[src/rtl/demux_stream.sv]
//============================================================================
// Module      : demux_stream
// Description : 1-to-NUM_OUT packet stream demultiplexer with one register
//               stage per output; route is locked for the length of a packet.
// Revision    : 1.0 - initial release
//============================================================================
`default_nettype none

module demux_stream #(
   parameter int WIDTH   = 8,
   parameter int NUM_OUT = 4,
   parameter int SEL_W   = $clog2(NUM_OUT)
) (
   input  logic                     clk,
   input  logic                     rst,
   input  logic [SEL_W-1:0]         sel,
   input  logic [WIDTH-1:0]         inp_data,
   input  logic                     inp_valid,
   input  logic                     inp_last,
   output logic                     inp_ready,
   output logic [NUM_OUT*WIDTH-1:0] out_data,
   output logic [NUM_OUT-1:0]       out_valid,
   output logic [NUM_OUT-1:0]       out_last,
   input  logic [NUM_OUT-1:0]       out_ready,
   output logic                     drop_err
);

   localparam logic [0:0] ST_IDLE = 1'b0;
   localparam logic [0:0] ST_BUSY = 1'b1;

   logic [0:0]       state;
   logic [SEL_W-1:0] route;
   logic [SEL_W-1:0] dest;
   logic             in_range;
   logic             accept;
   logic [NUM_OUT-1:0] dest_hit;
   logic [NUM_OUT-1:0] slot_free;

   logic [WIDTH-1:0] slot_data  [NUM_OUT];
   logic             slot_valid [NUM_OUT];
   logic             slot_last  [NUM_OUT];

   // While a packet is open the latched route wins; otherwise live sel.
   assign dest     = (state == ST_BUSY) ? route : sel;
   assign in_range = (32'(dest) < NUM_OUT);

   // Out-of-range beats are always taken so the packet is swallowed.
   assign inp_ready = ~rst & (in_range ? |(dest_hit & slot_free) : 1'b1);
   assign accept    = inp_valid & inp_ready;

   generate
      for (genvar k = 0; k < NUM_OUT; k++) begin : g_slot
         assign dest_hit[k]  = (32'(dest) == k);
         assign slot_free[k] = ~slot_valid[k] | out_ready[k];

         // A load in the same cycle as a drain keeps valid asserted.
         always_ff @(posedge clk) begin
            if (rst) begin
               slot_valid[k] <= 1'b0;
               slot_last[k]  <= 1'b0;
               slot_data[k]  <= '0;
            end else if (accept && dest_hit[k]) begin
               slot_valid[k] <= 1'b1;
               slot_last[k]  <= inp_last;
               slot_data[k]  <= inp_data;
            end else if (slot_valid[k] && out_ready[k]) begin
               slot_valid[k] <= 1'b0;
            end
         end

         assign out_data[k*WIDTH +: WIDTH] = slot_data[k];
         assign out_valid[k]               = slot_valid[k];
         assign out_last[k]                = slot_last[k];
      end
   endgenerate

   always_ff @(posedge clk) begin
      if (rst) begin
         drop_err <= 1'b0;
      end else begin
         drop_err <= accept & ~in_range;
      end
   end

   always_ff @(posedge clk) begin
      if (rst) begin
         state <= ST_IDLE;
         route <= '0;
      end else if (accept) begin
         case (state)
            ST_IDLE: begin
               if (!inp_last) begin
                  state <= ST_BUSY;
                  route <= sel;
               end
            end
            ST_BUSY: begin
               if (inp_last) begin
                  state <= ST_IDLE;
               end
            end
            default: state <= ST_IDLE;
         endcase
      end
   end

endmodule

`default_nettype wire

[config.mk]
export PLATFORM = ihp-sg13g2
export DESIGN_NAME = demux_stream
export DESIGN_NICKNAME = d
export VERILOG_FILES = /design/src/rtl/demux_stream.sv
export SDC_FILE = /design/constraint.sdc
export NUM_CORES = 1
export LEC_CHECK = 0
export BUFFER_PORTS_ARGS = -buffer_cell sg13g2_buf_2
export CAP_MARGIN = 20
export CORE_UTILIZATION = 57
export DETAILED_ROUTE_END_ITERATION = 12
export PLACE_DENSITY = 0.87
export SLEW_MARGIN = 15
export SYNTH_ARGS = -nofsm -noshare
export SYNTH_HDL_FRONTEND = slang
export SYNTH_SLANG_ARGS = --single-unit
[constraint.sdc]
create_clock -name clk -period 2.8 [get_ports clk]
set_clock_uncertainty 0.1 [all_clocks]
set_input_delay 0.56 -clock clk [delete_from_list [all_inputs] [get_ports clk]]
set_output_delay 0.56 -clock clk [all_outputs]
set_load 0.01 [all_outputs]
==> summary.txt, run 1 <==
endpoint of the worst-slack reg-to-reg timing path: slot_data[0][0]$_SDFFCE_PN0P_
Max Root-Sink Buffers: 2
crit path time final: 2.131 ns
Yosys reg bits: 43
Crit path arrival time: 1.47 ns
Port Buffer Count: 58
register area share after synthesis: 56.36%
Crit-path slowest cell: mux2_1
Ports: 60
CP cell instances: buf_2 > mux2_1 > buf_1 > mux2_1 > mux2_1 > and2_1 > buf_2
Core ar.: 6401 sq um
FMAX: 0.4692 GHz
Die ar.: 13450 sq um
die height: 116.0 um
fraction of layout cells with a size suffix above 1: 20.42%
R2R Path Start: state$_SDFFE_PP0P_
Worst Hold Depth: 2
CTS tree: built
CTS Hold Buffers Added: 0
WL Metal4: 317 um
final antenna diode count: 0
busiest grt layer: Metal2
CTS buffer count: 9
max-fanout violation count: 0
Hold WS: 0.2012 ns
DR vias/cell: 5.511
cells on worst reg2reg path: 6
end of the worst hold path: slot_last[3]$_DFFE_PP_
num rows: 21
outcome: completed
Logic pwr share: 9.8%
main flop type after synthesis: dfrbpq_1
crit end category: output port
GP Congestion: 0.5092
Metal3 usage: 11.46%
CP most frequent cell: mux2_1
grt total ovfl: 0
CP Data Required Time: 2.14 ns
CP Depth: 7
hold path startpoint: slot_last[3]$_DFFE_PP_
synth warn: 1
post_cts resized: 0
DR DRC count: 0
CTS clk-pin slew, worst paths: 0.04 ns
Critical Path Start Type: primary input
final-report hold violation count: 0
Cells after DPL: 319
Int Pwr: 0.001033 W
Final Non-Filler Cells: 333
post-CTS setup buffers: 0
sequential power share: 69.4%
P_sw: 0.0002229 W
Commonest cells post-synth: 43 x dfrbpq_1, 42 x a21oi_1, 41 x nand2_1
Crit Path Category: primary input to output port
Metal3 routed wirelength: 3236 um
Static Leak: 128.6 nW
Num Clock Sinks: 43
GR Layer Usage Metal2: 22.51%
slew of the pin with the lowest slew margin: 0.2572 ns
clock share of power: 20.9%
initial antenna violation count: 0
Synth top area share: 56.36%
P per Cell Area: 268.4 nW/um^2
pin count of the biggest net entering global routing: 9
Worst R2R Setup Slack: 1.38 ns
drt total wl: 7727 um
leading area contributor after synthesis: dfrbpq_1
Yosys cell types: 25
Post-Syn Instances: 224
Max-Cap Viols: 0
first-pass GRT wire length: 12150 um
most instantiated library cell after synthesis: dfrbpq_1
Sw Share: 17.75%
CP max FO: 6
gr usage total: 8.123%
Final #Nets: 348
antenna-violating nets left: 0
via count: 1835
cell area after layout: 4679 sq um
Initial Util: 58.39%
Layout area overhead: 25.19%
Syn Area/Cell: 16.69 sq um
CP startpoint: sel[0]
drt wl/cell: 23.20 um
1st-iter DRT viols: 137
cell family contributing the most delay on the critical path: multiplexers
final worst-path cycle share: 76.11%
Metal4 usage: 0%
cell area after synthesis: 3738 sq um
final setup vio count: 0
Setup TNS Final: 0 ns
die width: 116.0 um
RSZ-0062 raised after global routing: no
WL Metal2: 4173 um
drt pass-1 iters: 4
CTS H-tree depth: 3
clock root cell: buf_4
VDD IR max: 2989 uV
Hold Crit Class: register to register
max-slew violations: 0
Critical Path Max Stage Delay: 0.22 ns
worst path buffer plus inverter count: 3
largest cells by area after synthesis: dfrbpq_1 56%, a21oi_1 10%, nand2_1 8.0%, o21ai_1 4.6%, nand3_1 4.4%
vias in the first global route: 1829
Max-slew headroom: 89.74%
worst skew pair latency: 0.22 ns
Placed Area: 4521 sq um
well tap count: 0
post-DP HPWL: 6115 um
## cell usage in the layout, fill, tap and decap left out, types with 8 or more instances in the layout
master    instances
buf_1            20
o21ai_1          19
inv_1             8
nand2_1          41
buf_4             9
a21oi_1          42
nand3_1          18
tiehi            43
buf_2            58
dfrbpq_1         43
## power groups by stage
stage / clock network, W / logic [W] / registers (W)
4_1_cts: 0.000269 / 0.000121 / 0.000871
5_1_grt: 0.000295 / 0.000136 / 0.000872
3_5_place_dp: 0 / 0.000121 / 0.000882
2_1_floorplan: 0 / 0.0000712 / 0.000883
6_report: 0.000262 / 0.000123 / 0.000871
3_3_place_gp: 0 / 0.000118 / 0.000881
## registers in the layout (all words and copies together) (netlist names)
name,cells
slot_valid,4
slot_data,32
state,1
slot_last,4
route,2
## logic make-up after synthesis
kind of cell    after synthesis  synth area share (%)
simple gates                 82                 18.64
compound gates               62                 15.10
flops                        43                 56.36
buf+inv                      28                 5.583
mux                           7                 3.932
other cells                   2                0.3884
## area by class of cell
class | count | area [sq um]
clock buffer | 9 | 130.6
clock inverter | 5 | 27.22
fill | 313 | 1722
inverter | 3 | 16.33
multi-input combinational | 151 | 1408
sequential | 43 | 2107
tie | 44 | 319.3
timing repair buffer | 78 | 671.3
## stage by stage
step	setup slack (ns)	utilization, %	total power, W
final	0.6689	73.10	0.001256
after global placement	0.7205	70.63	0.0009990
after detailed placement	0.6856	70.63	0.001003
after global routing	0.6070	73.10	0.001303
after floorplan	0.9881	-	0.0009545
after CTS	0.6791	73.10	0.001261
## per-layer routing
metal   up-vias  share of wire, %
Metal5        -                 0
Metal4        0               4.1
Metal3       56                42
Metal2      816                54
Metal1      963                 -
## how the worst max path moves through the flow
stage,endpoint,slack (ns)
3_3_place_gp,inp_ready,0.72
3_5_place_dp,inp_ready,0.69
5_1_grt,inp_ready,0.61
2_1_floorplan,inp_ready,0.99
6_report,inp_ready,0.67
4_1_cts,inp_ready,0.68
## tightest hold or removal path, cell delays in order, from the launching register on
cell	delay (ns)
dfrbpq_1	0.18
nand2_1	0.03
a21oi_1	0.05
No activity file was read; power rests on OpenSTA's default activity.
==> inputs of run 2 (changes only) <==
Settings changed: CORE_UTILIZATION 57 to 53, PLACE_DENSITY 0.87 to 0.81.
Clock period 2.8 ns to 2 ns, I/O delays scaled along.
==> run 2 against run 1 <==
Compared with the run above: non-clock buffer count did not move; hold slack improved by 0.00082 ns; combinational power rose by 39%; sequential cell count did not move; highest routed layer is now Metal5.
==> summary.txt, run 2 (synthesis gave the netlist of run 1 again) <==
outcome: completed
num rows: 21
slew of the pin with the lowest slew margin: 0.2664 ns
Crit Path Category: register to output port
Static Leak: 144.4 nW
Critical Path Max Stage Delay: 0.24 ns
Worst Hold Depth: 2
fraction of layout cells with a size suffix above 1: 20.42%
worst path buffer plus inverter count: 1
Cells after DPL: 319
final-report hold violation count: 0
drt wl/cell: 22.74 um
FMAX: 0.5925 GHz
Layout area overhead: 25.19%
clock root cell: buf_4
Crit path arrival time: 1.19 ns
Core ar.: 6630 sq um
Hold Crit Class: register to register
antenna-violating nets left: 0
cell family contributing the most delay on the critical path: multiplexers
Final Non-Filler Cells: 333
Setup TNS Final: 0 ns
Max-slew headroom: 89.38%
top flop regs: slot_data x32, slot_last x4, slot_valid x4
post_cts resized: 0
Crit-path slowest cell: mux2_1
final antenna diode count: 0
max-slew violations: 0
die height: 119.0 um
leading cell types in the layout, fill and taps excluded: 58 x buf_2, 43 x dfrbpq_1, 43 x tiehi, 42 x a21oi_1, 41 x nand2_1
Initial Util: 56.38%
Critical Path Start Type: register
CTS H-tree depth: 3
CP cell instances: mux2_1 > mux2_1 > mux2_1 > and2_1 > buf_2
grt total ovfl: 0
DR DRC count: 0
1st-iter DRT viols: 116
RSZ-0062 raised after global routing: no
VDD IR max: 3178 uV
CTS buffer count: 9
gr usage total: 7.467%
CTS clk-pin slew, worst paths: 0.04 ns
final worst-path cycle share: 84.38%
Num Clock Sinks: 43
Max-Cap Viols: 0
max reg flops: 32
well tap count: 0
first-pass GRT wire length: 11700 um
P per Cell Area: 374.2 nW/um^2
initial antenna violation count: 0
max-fanout violation count: 0
cells on worst reg2reg path: 6
CTS Hold Buffers Added: 0
Ports: 60
worst skew pair latency: 0.22 ns
CTS tree: built
die width: 119.0 um
vias in the first global route: 1838
Reg with most FFs: slot_data
GP Congestion: 0.5107
Max Root-Sink Buffers: 2
DR vias/cell: 5.459
final setup vio count: 0
drt pass-1 iters: 4
CP most frequent cell: mux2_1
pin count of the biggest net entering global routing: 9
crit path time final: 1.688 ns
drt total wl: 7571 um
most common cell after layout, fill and taps aside: buf_2
post-CTS setup buffers: 0
Port Buffer Count: 58
via count: 1818
Final #Nets: 348
Die ar.: 14160 sq um
CP Data Required Time: 1.50 ns
crit end category: output port
CP max FO: 7
CP Depth: 5
post-DP HPWL: 6021 um
## run 2: worst register-to-register path, stage by stage, from the launching register on
cell	delay (ns)
dfrbpq_1	0.24
mux2_1	0.23
buf_1	0.14
nor2_1	0.19
buf_1	0.21
nand3_1	0.11
a21oi_1	0.09
## run 2: metal layers
metal	wire length (um)	global-route usage [%]
Metal2	3981	19.31
Metal3	3325	11.51
Metal4	253	0
Metal5	10	0
## run 2: final timing paths
| check | start | slack [ns] | to |
|---|---|---|---|
| worst max-delay path | state$_SDFFE_PP0P_ | 0.31 | inp_ready |
| worst min-delay path | slot_data[0][1]$_SDFFCE_PN0P_ | 0.20 | slot_data[0][1]$_SDFFCE_PN0P_ |
| worst max register to register | state$_SDFFE_PP0P_ | 0.57 | slot_data[0][12]$_SDFFCE_PN0P_ |
| worst min register to register | slot_data[0][1]$_SDFFCE_PN0P_ | 0.20 | slot_data[0][1]$_SDFFCE_PN0P_ |
## run 2: cell type report
| cell class | instances | area [sq um] |
|---|---|---|
| Inverter | 3 | 16.33 |
| Clock buffer | 9 | 130.6 |
| Sequential cell | 43 | 2107 |
| Clock inverter | 5 | 27.22 |
| Timing Repair Buffer | 78 | 671.3 |
| Fill cell | 322 | 1950 |
| Tie cell | 44 | 319.3 |
| Multi-Input combinational cell | 151 | 1408 |
## run 2: power by group
group	total (W)	internal, W	switching (W)
clock	0.000360	0.000173	0.000187
combinational	0.000171	0.0000663	0.000105
sequential	0.00122	0.00121	0.0000125
## run 2: per-stage QoR
| step | total power (W) | hold WS (ns) | worst slack [ns] | util [%] | area [sq um] |
|---|---|---|---|---|---|
| 2_1_floorplan | 0.001336 | 0.1755 | 0.5081 | - | 4042 |
| 3_3_place_gp | 0.001400 | 0.1858 | 0.3919 | 68.20 | 4521 |
| 3_5_place_dp | 0.001404 | 0.1908 | 0.3664 | 68.20 | 4521 |
| 4_1_cts | 0.001764 | 0.2036 | 0.3113 | 70.58 | 4679 |
| 5_1_grt | 0.001815 | 0.2210 | 0.2356 | 70.58 | 4679 |
| 6_report | 0.001751 | 0.2020 | 0.3123 | 70.58 | 4679 |
==> inputs of run 3 (changes only) <==
Settings changed: CORE_UTILIZATION 53 to 48, PLACE_DENSITY 0.81 to 0.78.
Clock period 2 ns to 1.4 ns, I/O delays scaled along.
==> run 3 against run 2 <==
Compared with the run above: the run now ends with negative setup slack unresolved; count of clock-buffer cells in the layout unchanged; combinational power up 54%; sequential cell count did not move; worst setup slack got worse by 0.36 ns; sequential power grew 43%; wire length grew 4.5%; via count increased by 0.17%; non-clock buffer count up 11; critical path type unchanged.
==> summary.txt, run 3 (synthesis gave the netlist of run 1 again) <==
hold path startpoint: sel[0]
Ports: 60
end of the worst hold path: route[0]$_SDFFE_PP0P_
overall power: 0.002529 W
failing checks: negative setup slack
Layout area overhead: 28.84%
final antenna diode count: 0
Final #Nets: 359
final setup vio count: 1
CP max FO: 4
vias in the first global route: 1913
Port Buffer Count: 58
Reg with most FFs: slot_data
RSZ-0062 raised after global routing: yes
DR vias/cell: 5.294
antenna-violating nets left: 0
cell family contributing the most delay on the critical path: multiplexers
fraction of layout cells with a size suffix above 1: 23.26%
R2R Path Start: state$_SDFFE_PP0P_
Max-Cap Viols: 0
Critical Path Start Type: register
Core ar.: 7305 sq um
VDD IR max: 4611 uV
final worst-path cycle share: 103.6%
num rows: 22
Hold Crit Class: primary input to register
die height: 123.2 um
worst path buffer plus inverter count: 1
Worst R2R Setup Slack: 0.15 ns
via count: 1821
Die ar.: 15190 sq um
DR DRC count: 0
gr usage total: 7.310%
final-report hold violation count: 0
Crit Path Category: register to output port
cells on worst reg2reg path: 6
Post-Place Worst Slack: 0.04143 ns
well tap count: 0
Max Root-Sink Buffers: 2
first-pass GRT wire length: 12380 um
post-DP HPWL: 6109 um
P per Cell Area: 525.3 nW/um^2
CTS Hold Buffers Added: 0
drt total wl: 7912 um
outcome: finished with violations
clock root cell: buf_4
Initial Util: 51.17%
CP startpoint: state$_SDFFE_PP0P_
max-slew violations: 0
Max-slew headroom: 89.97%
most common cell after layout, fill and taps aside: buf_2
max-fanout violation count: 0
endpoint of the worst-slack reg-to-reg timing path: slot_data[0][4]$_SDFFCE_PN0P_
grt total ovfl: 0
Critical Path Max Stage Delay: 0.20 ns
setup ws final: -0.05096 ns
Crit-path slowest cell: dfrbpq_2
crit end category: output port
CTS tree: built
initial antenna violation count: 0
CP cell instances: mux2_2 > mux2_1 > mux2_1 > and2_1 > buf_2
CTS H-tree depth: 3
CP Data Required Time: 1.02 ns
Num Clock Sinks: 43
die width: 123.2 um
Static Leak: 176.6 nW
pin count of the biggest net entering global routing: 9
CTS buffer count: 9
CP most frequent cell: mux2_1
top flop regs: slot_data x32, slot_last x4, slot_valid x4
Crit path arrival time: 1.07 ns
worst skew pair latency: 0.23 ns
CTS clk-pin slew, worst paths: 0.04 ns
FMAX: 0.6892 GHz
crit path time final: 1.451 ns
GP Congestion: 0.5137
drt wl/cell: 23.00 um
Worst Hold Depth: 3
slew of the pin with the lowest slew margin: 0.2515 ns
drt pass-1 iters: 4
1st-iter DRT viols: 59
max reg flops: 32
leading cell types in the layout, fill and taps excluded: 65 x buf_2, 43 x tiehi, 42 x a21oi_1, 42 x dfrbpq_1, 41 x nand2_1
-- run 3: worst max path at each step --
stage | end | slack (ns) | depth (start not counted)
after global placement | inp_ready | 0.05 | 6
after CTS | inp_ready | -0.03 | 5
after detailed placement | slot_data[1][14]$_SDFFCE_PN0P_ | 0.04 | 7
final | inp_ready | -0.05 | 5
after global routing | inp_ready | -0.13 | 5
after floorplan | inp_ready | 0.15 | 5
-- run 3: where the power goes --
| group | total [W] | internal [W] | switching (W) |
|---|---|---|---|
| sequential | 0.00174 | 0.00172 | 0.0000174 |
| clock | 0.000524 | 0.000247 | 0.000277 |
| combinational | 0.000263 | 0.000110 | 0.000153 |
| total | 0.00253 | 0.00208 | 0.000448 |
-- run 3: per-stage QoR --
stage	setup TNS, ns	instance area [sq um]	utilization [%]	cells	hold slack, ns
after floorplan	0	4042	-	266	0.1755
final	-0.05096	4815	65.92	344	0.1350
after global routing	-0.1299	4815	65.92	344	0.1137
after CTS	-0.03193	4808	65.82	343	0.1238
after global placement	0	4625	63.31	326	0.1854
after detailed placement	0	4625	63.31	326	0.1916
-- run 3: area by class of cell --
class,instances,area (sq um)
multi-input cells,151,1410
clock inverters,5,27.22
inverters,3,16.33
repair buffers,89,803.8
tie cells,44,319.3
fillers,388,2489
clock buffers,9,130.6
flip-flops and latches,43,2108
-- run 3: layer usage --
layer	up-vias	routed length [um]	global-route usage [%]
Metal2	798	4264	18.58
Metal4	0	103	0
Metal1	987	-	-
Metal5	-	0	0
Metal3	36	3544	11.54
-- run 3: repair_timing --
item                       in CTS  in global routing
setup buffers                   3                  1
gates resized for setup         2                  0
setup endpoints to repair       1                  1
-- run 3: worst reg2reg max path, delay by kind of cell, from the launching register on --
family          cells  stage delay, ns
compound gates      1            0.07
buf+inv             2            0.26
flops               1            0.20
mux                 1            0.20
simple gates        2            0.29
